==> src/rtl/ahb_lite_master.sv <==
// AHB-Lite single-transfer initiator: valid/ready command stream in, pipelined
// NONSEQ/SINGLE/word transfers out, one in-order response per command.
module ahb_lite_master #(
  parameter int unsigned ADDR_W = 32,
  parameter int unsigned DATA_W = 32
) (
  input  logic              HCLK,
  input  logic              HRESETn,
  input  logic              cmd_valid,
  output logic              cmd_ready,
  input  logic              cmd_write,
  input  logic [ADDR_W-1:0] cmd_addr,
  input  logic [DATA_W-1:0] cmd_wdata,
  output logic              rsp_valid,
  output logic              rsp_write,
  output logic [DATA_W-1:0] rsp_rdata,
  output logic              rsp_err,
  output logic              busy,
  output logic [ADDR_W-1:0] HADDR,
  output logic              HWRITE,
  output logic [1:0]        HTRANS,
  output logic [2:0]        HSIZE,
  output logic [2:0]        HBURST,
  output logic [DATA_W-1:0] HWDATA,
  input  logic [DATA_W-1:0] HRDATA,
  input  logic              HREADY,
  input  logic              HRESP
);

  typedef enum logic [1:0] {
    TRANS_IDLE   = 2'b00,
    TRANS_NONSEQ = 2'b10
  } htrans_e;

  logic              a_vld_q,   a_vld_d;
  logic [ADDR_W-1:0] a_addr_q,  a_addr_d;
  logic              a_write_q, a_write_d;
  logic [DATA_W-1:0] a_wdata_q, a_wdata_d;
  logic              d_vld_q,   d_vld_d;
  logic              d_write_q, d_write_d;
  logic [DATA_W-1:0] hwdata_q,  hwdata_d;
  logic              rsp_valid_q, rsp_valid_d;
  logic              rsp_write_q, rsp_write_d;
  logic [DATA_W-1:0] rsp_rdata_q, rsp_rdata_d;
  logic              rsp_err_q,   rsp_err_d;
  logic              accept;
  logic              unused_addr_lsb;

  assign unused_addr_lsb = ^cmd_addr[1:0];

  // An empty address slot may load even while the data phase is stalled.
  assign cmd_ready = !a_vld_q || HREADY;
  assign accept    = cmd_valid && cmd_ready;

  always_comb begin
    a_vld_d     = a_vld_q;
    a_addr_d    = a_addr_q;
    a_write_d   = a_write_q;
    a_wdata_d   = a_wdata_q;
    d_vld_d     = d_vld_q;
    d_write_d   = d_write_q;
    hwdata_d    = hwdata_q;
    rsp_valid_d = 1'b0;
    rsp_write_d = rsp_write_q;
    rsp_rdata_d = rsp_rdata_q;
    rsp_err_d   = rsp_err_q;

    if (HREADY) begin
      if (d_vld_q) begin
        rsp_valid_d = 1'b1;
        rsp_write_d = d_write_q;
        rsp_err_d   = HRESP;
        rsp_rdata_d = d_write_q ? '0 : HRDATA;
      end
      d_vld_d   = a_vld_q;
      d_write_d = a_write_q;
      if (a_vld_q) begin
        hwdata_d = a_wdata_q;
      end
      a_vld_d = 1'b0;
    end

    if (accept) begin
      a_vld_d   = 1'b1;
      a_addr_d  = {cmd_addr[ADDR_W-1:2], 2'b00};
      a_write_d = cmd_write;
      a_wdata_d = cmd_wdata;
    end
  end

  always_ff @(posedge HCLK) begin
    if (!HRESETn) begin
      a_vld_q     <= 1'b0;
      a_addr_q    <= '0;
      a_write_q   <= 1'b0;
      a_wdata_q   <= '0;
      d_vld_q     <= 1'b0;
      d_write_q   <= 1'b0;
      hwdata_q    <= '0;
      rsp_valid_q <= 1'b0;
      rsp_write_q <= 1'b0;
      rsp_rdata_q <= '0;
      rsp_err_q   <= 1'b0;
    end else begin
      a_vld_q     <= a_vld_d;
      a_addr_q    <= a_addr_d;
      a_write_q   <= a_write_d;
      a_wdata_q   <= a_wdata_d;
      d_vld_q     <= d_vld_d;
      d_write_q   <= d_write_d;
      hwdata_q    <= hwdata_d;
      rsp_valid_q <= rsp_valid_d;
      rsp_write_q <= rsp_write_d;
      rsp_rdata_q <= rsp_rdata_d;
      rsp_err_q   <= rsp_err_d;
    end
  end

  assign HTRANS    = a_vld_q ? TRANS_NONSEQ : TRANS_IDLE;
  assign HADDR     = a_addr_q;
  assign HWRITE    = a_write_q;
  assign HSIZE     = 3'b010;
  assign HBURST    = 3'b000;
  assign HWDATA    = hwdata_q;
  assign busy      = a_vld_q || d_vld_q;
  assign rsp_valid = rsp_valid_q;
  assign rsp_write = rsp_write_q;
  assign rsp_rdata = rsp_rdata_q;
  assign rsp_err   = rsp_err_q;

endmodule

==> config.mk <==
export PLATFORM = ihp-sg13g2
export DESIGN_NAME = ahb_lite_master
export DESIGN_NICKNAME = d
export VERILOG_FILES = /design/src/rtl/ahb_lite_master.sv
export SDC_FILE = /design/constraint.sdc
export NUM_CORES = 1
export LEC_CHECK = 0
export BUFFER_PORTS_ARGS = -buffer_cell sg13g2_buf_2
export CELL_PAD_IN_SITES_DETAIL_PLACEMENT = 2
export CELL_PAD_IN_SITES_GLOBAL_PLACEMENT = 2
export CORE_MARGIN = 18
export CORE_UTILIZATION = 28
export CTS_BUF_LIST = sg13g2_buf_4 sg13g2_buf_8
export CTS_CLUSTER_SIZE = 4
export DETAILED_ROUTE_END_ITERATION = 6
export GPL_ROUTABILITY_DRIVEN = 0
export PLACE_DENSITY = 0.73
export SLEW_MARGIN = 20
export SYNTH_ARGS = -nofsm -noshare
export SYNTH_HDL_FRONTEND = slang
export SYNTH_SLANG_ARGS = --single-unit
==> constraint.sdc <==
create_clock -name HCLK -period 1.06 [get_ports HCLK]
set_input_delay 0.212 -clock HCLK [delete_from_list [all_inputs] [get_ports HCLK]]
set_output_delay 0.212 -clock HCLK [all_outputs]
set_load 0.01 [all_outputs]
==> ihp-sg13g2_excerpts/config.mk <==
# Excerpt of ihp-sg13g2/config.mk
# The design's config.mk overrides what is set with ?=.
export DONT_USE_CELLS += \
sg13g2_lgcp_1 \
sg13g2_sighold \
sg13g2_slgcp_1 \
sg13g2_dfrbp_2
export CORE_MARGIN ?= 17.5
export PLACE_DENSITY ?= 0.65
export MIN_ROUTING_LAYER    ?= Metal2
export MAX_ROUTING_LAYER    ?= Metal5
==> ihp-sg13g2_excerpts/tech.lef <==
# Excerpt of ihp-sg13g2/lef/sg13g2_tech.lef
LAYER Metal2
  TYPE ROUTING ;
  DIRECTION VERTICAL ;
  PITCH 0.48 ;
  WIDTH 0.20 ;
END Metal2
LAYER Metal3
  TYPE ROUTING ;
  DIRECTION HORIZONTAL ;
  PITCH 0.42 ;
  WIDTH 0.20 ;
END Metal3
LAYER Metal4
  TYPE ROUTING ;
  DIRECTION VERTICAL ;
  PITCH 0.48 ;
  WIDTH 0.20 ;
END Metal4
LAYER Metal5
  TYPE ROUTING ;
  DIRECTION HORIZONTAL ;
  PITCH 0.42 ;
  WIDTH 0.20 ;
END Metal5
# Excerpt of ihp-sg13g2/lef/sg13g2_stdcell.lef
SITE CoreSite
  CLASS CORE ;
  SIZE 0.48 BY 3.78 ;
END CoreSite
==> ihp-sg13g2_excerpts/setRC.tcl <==
# Excerpt of ihp-sg13g2/setRC.tcl
# Resistance in kohm and capacitance in pF, per um of wire. Final timing uses extracted values instead.
set_layer_rc -layer Metal2 -resistance 2.53519E-03 -capacitance 1.69121E-04
set_layer_rc -layer Metal3 -resistance 1.54329E-03 -capacitance 1.82832E-04
set_layer_rc -layer Metal4 -resistance 6.31424E-04 -capacitance 1.66454E-04
set_layer_rc -layer Metal5 -resistance 6.84051E-04 -capacitance 8.57431E-05
set_wire_rc -signal -resistance 2.07259E-03 -capacitance 1.73072E-04
set_wire_rc -clock -resistance 2.48603E-03 -capacitance 1.44812E-04
==> ihp-sg13g2_excerpts/cells.lib <==
/* Parts of the Liberty data used for synthesis and timing (excerpt, values as in the source). It
   holds, for a selection of cell families, the type with the most total area after synthesis of run
   1. It also covers part of the worst setup path after layout of run 1. Delay tables are given for
   some arcs of that path. Everything else is left out. */
/* ihp-sg13g2/lib/sg13g2_stdcell_typ_1p20V_25C.lib */
library (sg13g2_stdcell_typ_1p20V_25C) {
  delay_model : table_lookup;
  capacitive_load_unit (1,pf);
  leakage_power_unit : "1pW";
  time_unit : "1ns";
  voltage_unit : "1V";
  nom_temperature : 25;
  nom_voltage : 1.2;
  operating_conditions (sg13g2_stdcell_typ_1p20V_25C) {
    process : 1;
    temperature : 25;
    voltage : 1.2;
  }
  lu_table_template (TIMING_DELAY_7x7ds1) {
    variable_1 : input_net_transition;
    variable_2 : total_output_net_capacitance;
  }
  cell (sg13g2_a21oi_1) {
    area : 9.072;
    cell_leakage_power : 114.477;
    pin (Y) {
      direction : "output";
      function : "!((A1*A2)+B1)";
    }
    pin (A1) {
      direction : "input";
      capacitance : 0.00301392;
    }
    pin (A2) {
      direction : "input";
      capacitance : 0.00304949;
    }
    pin (B1) {
      direction : "input";
      capacitance : 0.00287829;
    }
  }
  cell (sg13g2_buf_16) {
    area : 45.36;
    cell_leakage_power : 1385.39;
    pin (X) {
      direction : "output";
      function : "A";
    }
    pin (A) {
      direction : "input";
      capacitance : 0.0170499;
    }
  }
  cell (sg13g2_buf_2) {
    area : 9.072;
    pin (X) {
      direction : "output";
      function : "A";
      timing () {
        related_pin : "A";
        timing_sense : positive_unate;
        timing_type : combinational;
        cell_fall (TIMING_DELAY_7x7ds1) {
          index_1 ("0.0186, 0.0966, 0.174, 0.3294, 0.6408, 1.263, 2.5074");
          index_2 ("0.001, 0.0468, 0.078, 0.1296, 0.216, 0.36, 0.6");
          values ( \
            "0.0610477, 0.122568, 0.157706, 0.215185, 0.311077, 0.470558, 0.736255", \
            "0.0973287, 0.160149, 0.195372, 0.252816, 0.348678, 0.508213, 0.773823", \
            "0.121182, 0.185907, 0.221283, 0.278717, 0.374545, 0.533945, 0.799671", \
            "0.154834, 0.224317, 0.259635, 0.317004, 0.4127, 0.572011, 0.837483", \
            "0.200369, 0.278554, 0.314848, 0.371552, 0.466412, 0.625818, 0.890958", \
            "0.25536, 0.348347, 0.386094, 0.442896, 0.537948, 0.696205, 0.961124", \
            "0.323575, 0.436744, 0.478766, 0.539276, 0.635419, 0.794093, 1.05872" \
          );
        }
      }
    }
    pin (A) {
      direction : "input";
      capacitance : 0.00261926;
    }
  }
  cell (sg13g2_dfrbpq_1) {
    area : 48.9888;
    cell_leakage_power : 510.516;
    pin (Q) {
      direction : "output";
      function : "IQ";
    }
    pin (CLK) {
      direction : "input";
      capacitance : 0.00276968;
    }
    pin (D) {
      direction : "input";
      capacitance : 0.00141962;
    }
    pin (RESET_B) {
      direction : "input";
      capacitance : 0.00508666;
    }
    ff (IQ,IQN) {
      clear : "RESET_B'";
      clocked_on : "CLK";
      next_state : "D";
    }
  }
  cell (sg13g2_dfrbpq_2) {
    area : 50.8032;
    pin (Q) {
      direction : "output";
      function : "IQ";
      timing () {
        related_pin : "CLK";
        timing_sense : non_unate;
        timing_type : rising_edge;
        cell_fall (TIMING_DELAY_7x7ds1) {
          index_1 ("0.0186, 0.0966, 0.174, 0.3294, 0.6408, 1.263, 2.5074");
          index_2 ("0.001, 0.0468, 0.078, 0.1296, 0.216, 0.36, 0.6");
          values ( \
            "0.166796, 0.229169, 0.264228, 0.321604, 0.417295, 0.576601, 0.841756", \
            "0.204373, 0.266674, 0.301771, 0.359087, 0.454836, 0.614001, 0.879566", \
            "0.229688, 0.291984, 0.327085, 0.384473, 0.480137, 0.639458, 0.904642", \
            "0.266348, 0.328652, 0.363775, 0.42114, 0.516847, 0.676008, 0.941281", \
            "0.317347, 0.379652, 0.414753, 0.472102, 0.567793, 0.727, 0.992259", \
            "0.386113, 0.448498, 0.483598, 0.540978, 0.636648, 0.795895, 1.06114", \
            "0.47277, 0.535037, 0.570129, 0.627507, 0.723248, 0.882508, 1.14765" \
          );
        }
      }
    }
    pin (CLK) {
      direction : "input";
      capacitance : 0.00277906;
    }
    pin (D) {
      direction : "input";
      capacitance : 0.00142328;
    }
    pin (RESET_B) {
      direction : "input";
      capacitance : 0.00513072;
    }
    ff (IQ,IQN) {
      clear : "RESET_B'";
      clocked_on : "CLK";
      next_state : "D";
    }
  }
  cell (sg13g2_nand2_1) {
    area : 7.2576;
    cell_leakage_power : 81.2456;
    pin (Y) {
      direction : "output";
      function : "!(A*B)";
    }
    pin (A) {
      direction : "input";
      capacitance : 0.00288593;
    }
    pin (B) {
      direction : "input";
      capacitance : 0.00297812;
    }
  }
  cell (sg13g2_o21ai_1) {
    area : 9.072;
    cell_leakage_power : 126.64;
    pin (Y) {
      direction : "output";
      function : "!((A1+A2)*B1)";
    }
    pin (A1) {
      direction : "input";
      capacitance : 0.00337155;
    }
    pin (A2) {
      direction : "input";
      capacitance : 0.0033406;
    }
    pin (B1) {
      direction : "input";
      capacitance : 0.00320963;
    }
  }
  cell (sg13g2_or2_1) {
    area : 9.072;
    pin (X) {
      direction : "output";
      function : "(A+B)";
      timing () {
        related_pin : "B";
        timing_sense : positive_unate;
        timing_type : combinational;
        cell_fall (TIMING_DELAY_7x7ds1) {
          index_1 ("0.0186, 0.0966, 0.174, 0.3294, 0.6408, 1.263, 2.5074");
          index_2 ("0.001, 0.0234, 0.039, 0.0648, 0.108, 0.18, 0.3");
          values ( \
            "0.0860163, 0.150795, 0.186651, 0.244755, 0.340859, 0.500857, 0.767174", \
            "0.117977, 0.183621, 0.219802, 0.277703, 0.373874, 0.533891, 0.800031", \
            "0.140645, 0.207804, 0.244218, 0.302437, 0.398807, 0.558768, 0.825166", \
            "0.173712, 0.24389, 0.280525, 0.338969, 0.435678, 0.595908, 0.862273", \
            "0.219241, 0.296161, 0.333912, 0.39195, 0.488291, 0.648049, 0.914875", \
            "0.278542, 0.368128, 0.406942, 0.465618, 0.561354, 0.720658, 0.987016", \
            "0.355177, 0.464747, 0.507278, 0.568846, 0.667107, 0.827075, 1.09223" \
          );
        }
      }
    }
    pin (A) {
      direction : "input";
      capacitance : 0.00246875;
    }
    pin (B) {
      direction : "input";
      capacitance : 0.00229712;
    }
  }
}
Word-level counts from Yosys, hierarchy flattened
Index checks and enable logic that the tools add are counted.
{"block": "classes", "muxes": 5, "reduce_logical": 8}
{"cell": "$mux W32", "count": 1}
{"cell": "$reduce_and A2 Y1", "count": 3}
{"cell": "$mux W1", "count": 3}
{"cell": "$logic_or A1 B1 Y1", "count": 2}
{"cell": "$mux W2", "count": 1}
{"cell": "$reduce_bool A2 Y1", "count": 1}
{"cell": "$logic_and A1 B1 Y1", "count": 1}
{"cell": "$logic_not A1 Y1", "count": 1}
{"block": "word_totals", "regBits": 133, "in_bits": 102, "out_inout_bits": 110, "elab_cells": 24}

Longest topological paths before layout
Gate-level depths: netlist of run 1.
{"block": "depth", "ltp_word": 4, "mapped_depth": 6, "depth_no_buf": 3}

Worst setup path before layout of run 1
OpenSTA, ideal clock, no wires.
{"block": "synth_path", "kind": "flip-flop to flip-flop", "from": "register a_vld_q", "to": "register a_addr_q[10], in the netlist HADDR[10]", "arrival_time_ns": 0.678, "required_ns": 0.933, "path_slack_ns": 0.255, "path_stages_with_launch": 7, "path_cell_list": "dfrbpq_1 > buf_8 > nand2b_2 > and2_2 > buf_16 > buf_16 > o21ai_1"}
{"block": "synth_between", "elab_chain_len": 3}
{"element": "from (decl)", "line": "35", "rtl": "logic a_vld_q, a_vld_d;"}
{"element": "from (signal assigned)", "line": "105", "rtl": "a_vld_q <= a_vld_d;"}
{"element": "$logic_not A1 Y1", "line": "52", "rtl": "assign cmd_ready = !a_vld_q || HREADY;"}
{"element": "$logic_or A1 B1 Y1", "line": "52"}
{"element": "$logic_and A1 B1 Y1", "line": "53", "rtl": "assign accept = cmd_valid && cmd_ready;"}
{"element": "to (signal assigned)", "line": "106", "rtl": "a_addr_q <= a_addr_d;"}
{"element": "to (decl)", "line": "36", "rtl": "logic [ADDR_W-1:0] a_addr_q, a_addr_d;"}
No other way between the ends.
A chain may end at the register's enable or synchronous reset.

Final worst setup path of run 1
{"block": "layout_path", "from": "register a_vld_q", "to": "output busy"}
{"block": "layout_between", "elab_chain_len": 1}
{"element": "$logic_or A1 B1 Y1", "line": "125", "rtl": "assign busy = a_vld_q || d_vld_q;"}
{"element": "to (decl)", "line": "18", "rtl": "output logic busy,"}
No other way between the ends.

The excerpt's cells in the synthesized netlist of run 1
{"lib_cell": "dfrbpq_1", "count": 133, "area_um2": 6515.5}
{"lib_cell": "nand2_1", "count": 133, "area_um2": 965.3}
{"lib_cell": "a21oi_1", "count": 69, "area_um2": 626.0}
{"lib_cell": "o21ai_1", "count": 63, "area_um2": 571.5}
{"lib_cell": "buf_16", "count": 7, "area_um2": 317.5}
{"lib_cell": "buf_2", "count": 11, "area_um2": 99.8}
{"lib_cell": "or2_1", "count": 1, "area_um2": 9.1}
{"lib_cell": "types not in the excerpt (16)", "count": 195, "area_um2": 2095.6}
{"lib_cell": "all cells", "count": 612, "area_um2": 11200.3}

Slew, load and delay along the final worst setup path of run 1
Extracted parasitics: loads include the wires, and delays are computed at the effective capacitance, not at the whole load.
{"block": "layout_path_start", "kind": "flip-flop to output port", "launch_clk_at_ns": 0.2965}
{"lib_cell": "dfrbpq_2", "arc": "CLK -> Q", "edges": "rise -> fall", "wire_delay_in_ns": 0.0000, "in_slew_ns": 0.0242, "load_cap_pF": 0.0157, "cell_delay_ns": 0.1894}
{"lib_cell": "buf_8", "arc": "A -> X", "edges": "fall -> fall", "wire_delay_in_ns": 0.0001, "in_slew_ns": 0.0369, "load_cap_pF": 0.0531, "cell_delay_ns": 0.0897}
{"lib_cell": "or2_1", "arc": "B -> X", "edges": "fall -> fall", "wire_delay_in_ns": 0.0012, "in_slew_ns": 0.0346, "load_cap_pF": 0.0046, "cell_delay_ns": 0.1031}
{"lib_cell": "buf_2", "arc": "A -> X", "edges": "fall -> fall", "wire_delay_in_ns": 0.0000, "in_slew_ns": 0.0321, "load_cap_pF": 0.0210, "cell_delay_ns": 0.0940}
{"block": "layout_capture", "arrival_time_ns": 0.7746, "required_ns": 0.8480, "path_slack_ns": 0.0734}

==> flow_summary.yaml, run 1 <==
grt:
  grt_overflow_total: 0
  antenna_found_initial: 0
  grt_pass1_vias: 6278
  grtUsageTotal_pct: 7.284
  grt_pass1_wl_um: 45820
  grt_max_degree: 17
critical_path:
  crit_required_ns: 0.85
  critPathMaxFanout: 7
  r2r_start: "a_vld_q$_SDFFE_PN0P_"
  endpoint_kind: "output port"
  reg2reg_depth: 6
  start_kind: "flop"
  cp.arrival_ns: 0.77
  crit_type: "reg -> out"
  critPathLaunch: "a_vld_q$_SDFFE_PN0P_"
clocking:
  cts_buffer_depth: 3
  cts_tree: "built"
  cts.clk_slew.worst_paths_ns: 0.03
  clock_latency_ns: 0.30
  clock-root-buffer: "buf_8"
  numCtsBuffers: 49
  cts.sink_count: 133
  htreeDepth: 5
sta:
  slew_violations: 0
  setup_violations: 0
  tightest_slew_ns: 0.1891
  hold_viol: 0
  slew_headroom_pct: 92.46
  max_freq_mhz: 1014
  setup_tns_ns: 0
  rsz0062_at_grt: "false"
  period_share_pct: 93.07
  skew_ns: 0.004868
  fanout_violations: 1
  period_minus_slack_ns: 0.9866
  holdWs_ns: 0.07656
yosys:
  synth_cell_type_count: 23
  syn_inst: 612
  avgSynthCellArea_um2: 18.30
  syn-cell-area_um2: 11200
  ys_seq_area_share_pct: 58.17
  yosysWarningCount: 1
  ys_seq_elements: 133
run:
  max_cap_viol_count: 0
die:
  start_util_pct: 28.54
  fp.dieArea_um2: 55700
  core_um2: 39250
  fp.dieH_um: 236
  die_x_um: 236
  pin_count: 212
  fp-row-count: 52
  tap_cells: 0
min_path:
  hold_path_class: "in -> reg"
  holdCritStartpoint: "cmd_addr[5]"
  hold_path_depth: 3
layout:
  nNetsFinal: 1145
  area_growth_pct: 39.51
  final_cell_mix: "buf_2, tiehi, nand2_1"
  layout-drive-gt1-share_pct: 30.59
  fill_cells: 2653
  final_util_pct: 39.81
  antennaDiodeCount: 0
  final_common_cell: "buf_2"
outcome:
  violations: "max-fanout violations"
  status: "finished, violations left"
power_and_ir_drop:
  p_int_mw: 10.82
  p_leak_nw: 1543
  p_switching_mw: 2.224
  p_per_area_nw_per_um2: 834.6
  pwr-share-clk_pct: 38.9
  p_total_mw: 13.04
  peakVddDrop_mv: 21.19
  comb_power_share_pct: 6.6
  swShare_pct: 17.06
  power.share.sequential_pct: 54.4
detailed_routing:
  antenna_left: 0
  dr_wl_metal3_um: 14470
  wl_per_cell_um: 28.99
  wl_metal2_um: 15760
  totalWireLength_um: 30320
  wl_metal4_um: 87
  drc: 0
  drt_iter0_drc: 214
  first_pass_iters: 4
  vias_per_cell: 5.166
  vias: 5404
placement:
  dp_hpwl_um: 24490
  port_buffers: 200
## cell families after synthesis
group / share of synthesized area (%)
buf+inv: 9.331
simple gates: 21.68
flops: 58.17
compound gates: 10.69
other cells: 0.1296
## area by class of cell
class | instances | area [um2] | share of cell area (%)
inverters | 2 | 12.70 | 0.08128
clock buffers | 49 | 1156 | 7.397
tie cells | 142 | 1031 | 6.595
clock inverters | 5 | 27.22 | 0.1742
flip-flops and latches | 133 | 6517 | 41.71
repair buffers | 315 | 3257 | 20.84
multi-input cells | 400 | 3625 | 23.20
## cells in the mapped netlist
cell,n,area (um2)
a21oi_1,69,626.0
and2_1,1,9.072
and2_2,1,10.89
buf_1,38,275.8
buf_16,7,317.5
buf_2,11,99.79
buf_4,12,174.2
buf_8,7,165.1
dfrbpq_1,133,6516
inv_1,1,5.443
inv_2,1,7.258
nand2_1,133,965.3
nand2_2,1,10.89
nand2b_1,2,18.14
nand2b_2,1,14.52
nand3_1,32,290.3
nand3b_1,32,406.4
nand4_1,63,685.8
nor2_1,1,7.258
o21ai_1,63,571.5
or2_1,1,9.072
tiehi,1,7.258
tielo,1,7.258
## path summary, 6_finish.rpt
path	slack, ns	end
worst max-delay path	0.07	busy
worst min-delay path	0.08	HADDR[5]$_SDFFE_PN0P_
worst max register to register	0.09	HADDR[12]$_SDFFE_PN0P_
worst min register to register	0.29	rsp_rdata[22]$_SDFFE_PN0P_
## power by group through the flow
stage	logic, mW	registers [mW]	clock network [mW]
after floorplan	0.449	7.15	0
after global placement	0.834	7.15	0
after global routing	0.963	7.11	5.45
after detailed placement	0.853	7.15	0
final	0.864	7.10	5.08
after CTS	0.865	7.10	5.20
## worst max-delay path, cell delays in order, from the launching register on
cell	delay [ns]
dfrbpq_2	0.19
buf_8	0.09
or2_1	0.10
buf_2	0.09
## registers in the layout, summed over array words and instances (netlist names)
register and cells:
d_vld_q 1, rsp_write 1, HWRITE 1, d_write_q 1, rsp_err 1, rsp_rdata 32
a_wdata_q 32, a_vld_q 1, HWDATA 32, rsp_valid 1, HADDR 30
## repair_timing
item / in CTS / in global routing
endpoints found under the setup margin: 3 / 12
gates resized for setup: 6 / 6
hold buffers: 0 / 0
setup buffers: 2 / 0
## layer usage
metal / track usage [%] / part of all wire, %
Metal2: 17.07 / 52
Metal3: 12.49 / 48
Metal4: 0 / 0.29
Metal5: 0 / 0
## per-stage QoR
step           instance area, um2  setup WS (ns)  instances
5_1_grt                     15630       0.005786       1046
6_report                    15630        0.07341       1046
2_1_floorplan               12220         0.2554        752
3_5_place_dp                14390       -0.03874        991
3_3_place_gp                14390       0.003650        991
4_1_cts                     15620       0.005843       1047
(Power assumes the default switching activity.)
==> run 2, diff against run 1 <==
--- a/config.mk
+++ b/config.mk
@@ -7,4 +7,5 @@
 export LEC_CHECK = 0
 export BUFFER_PORTS_ARGS = -buffer_cell sg13g2_buf_2
+export CAP_MARGIN = 20
 export CELL_PAD_IN_SITES_DETAIL_PLACEMENT = 2
 export CELL_PAD_IN_SITES_GLOBAL_PLACEMENT = 2
@@ -16,4 +17,5 @@
 export GPL_ROUTABILITY_DRIVEN = 0
 export PLACE_DENSITY = 0.73
+export REMOVE_ABC_BUFFERS = 1
 export SLEW_MARGIN = 20
 export SYNTH_ARGS = -nofsm -noshare
==> constraint.sdc (replaced) <==
create_clock -name HCLK -period 1.06 [get_ports HCLK]
set_input_delay 0.212 -clock HCLK [delete_from_list [all_inputs] [get_ports HCLK]]
set_output_delay 0.212 -clock HCLK [all_outputs]
set_load 0.02 [all_outputs]
==> flow_summary.yaml, run 2 (synthesized netlist as in run 1, its figures left out) <==
power_and_ir_drop:
  p_per_area_nw_per_um2: 836.1
  power.share.sequential_pct: 54.2
  swShare_pct: 17.42
  pwr-share-clk_pct: 38.8
  p_switching_mw: 2.283
  p_leak_nw: 1538
  peakVddDrop_mv: 29.65
  comb_power_share_pct: 7.0
  p_int_mw: 10.82
clocking:
  cts.clk_slew.worst_paths_ns: 0.03
  cts_buffer_depth: 3
  numCtsBuffers: 49
  clock_latency_ns: 0.30
  htreeDepth: 5
  cts_tree: "built"
  clock-root-buffer: "buf_8"
  cts.sink_count: 133
sta:
  tightest_slew_ns: 0.1992
  skew_ns: 0.003155
  setup_violations: 0
  max_freq_mhz: 958.9
  period_minus_slack_ns: 1.043
  rsz0062_at_grt: "true"
  fanout_violations: 1
  setup_tns_ns: 0
  period_share_pct: 98.38
  slew_violations: 0
  hold_viol: 0
  slew_headroom_pct: 92.05
critical_path:
  crit_required_ns: 0.85
  cp.arrival_ns: 0.83
  endpoint_kind: "output port"
  start_kind: "flop"
  critPathMaxFanout: 4
  crit_type: "reg -> out"
die:
  tap_cells: 0
  die_x_um: 236
  pin_count: 212
  fp.dieArea_um2: 55700
  fp.dieH_um: 236
  fp-row-count: 52
  start_util_pct: 28.54
  core_um2: 39250
grt:
  grtUsageTotal_pct: 7.313
  grt_pass1_wl_um: 45900
  antenna_found_initial: 0
  grt_max_degree: 17
  grt_overflow_total: 0
  grt_pass1_vias: 6160
placement:
  dp_hpwl_um: 24630
  port_buffers: 200
layout:
  final_cell_mix: "buf_2, tiehi, dfrbpq_1, nand2_1, a21oi_1"
  nNetsFinal: 1159
  fill_cells: 2652
  area_growth_pct: 39.93
  antennaDiodeCount: 0
  final_util_pct: 39.93
  final_common_cell: "buf_2"
  layout-drive-gt1-share_pct: 30.09
  multi_input_area_um2: 3629
  regArea_um2: 6517
detailed_routing:
  antenna_left: 0
  dr_wl_metal3_um: 15050
  drt_iter0_drc: 200
  totalWireLength_um: 30980
  first_pass_iters: 4
  wl_metal2_um: 15850
  drc: 0
  wl_per_cell_um: 29.23
  vias_per_cell: 5.130
  vias: 5438
  wl_metal4_um: 78
outcome:
  status: "finished, violations left"
  violations: "max-fanout violations"
min_path:
  hold_path_class: "in -> reg"
run:
  max_cap_viol_count: 0
-- run 2: power groups by stage --
stage          sequential (mW)  combinational, mW  clock, mW
6_report                  7.10              0.924       5.08
3_5_place_dp              7.16              0.889          0
4_1_cts                   7.10              0.913       5.19
2_1_floorplan             7.21              0.246          0
3_3_place_gp              7.15              0.874          0
5_1_grt                   7.11               1.02       5.44
-- run 2: layout make-up --
cell class	count	share of cell area, %
timing repair buffer	329	21.06
inverter	2	0.08104
sequential	133	41.58
tie	142	6.576
clock inverter	5	0.1737
clock buffer	49	7.374
multi-input combinational	400	23.15
-- run 2: what timing repair did --
action / in CTS / in global routing
pin swaps: 0 / 3
resized for setup: 7 / 10
setup buffers: 3 / 5
hold buffers: 0 / 0
endpoints found under the setup margin: 6 / 27
-- run 2: through the flow --
stage | setup slack [ns] | hold slack, ns | instance area [um2] | cells | power, mW
global placement | -0.008452 | 0.2799 | 14300 | 997 | 8.022
CTS | -0.03725 | 0.05024 | 15590 | 1055 | 13.20
global route | -0.05697 | 0.04597 | 15670 | 1060 | 13.58
finish | 0.01715 | 0.07335 | 15670 | 1060 | 13.10
detailed placement | -0.1713 | 0.2823 | 14310 | 998 | 8.046
floorplan | -0.9849 | 0.2714 | 11180 | 677 | 7.454
-- run 2: worst paths after layout --
kind	startpoint	to	slack, ns	cells past startpoint
setup / recovery	a_vld_q$_SDFFE_PN0P_	cmd_ready	0.02	4
hold / removal	cmd_addr[26]	HADDR[26]$_SDFFE_PN0P_	0.07	3
setup reg to reg	a_vld_q$_SDFFE_PN0P_	a_wdata_q[18]$_SDFFE_PN0P_	0.08	6
hold reg to reg	rsp_rdata[5]$_SDFFE_PN0P_	rsp_rdata[5]$_SDFFE_PN0P_	0.29	2
-- run 2: worst max-delay path, cell delays in order, from the launching register on --
cell	delay (ns)
dfrbpq_2	0.21
nand2b_2	0.08
buf_8	0.09
buf_16	0.07
buf_16	0.07
-- run 2: routing by layer --
metal / share of wire (%) / vias up / track usage [%]
Metal5: 0 / - / 0
Metal4: 0.25 / 0 / 0
Metal3: 49 / 16 / 12.75
Metal2: 51 / 2419 / 16.87
Metal1: - / 3003 / -
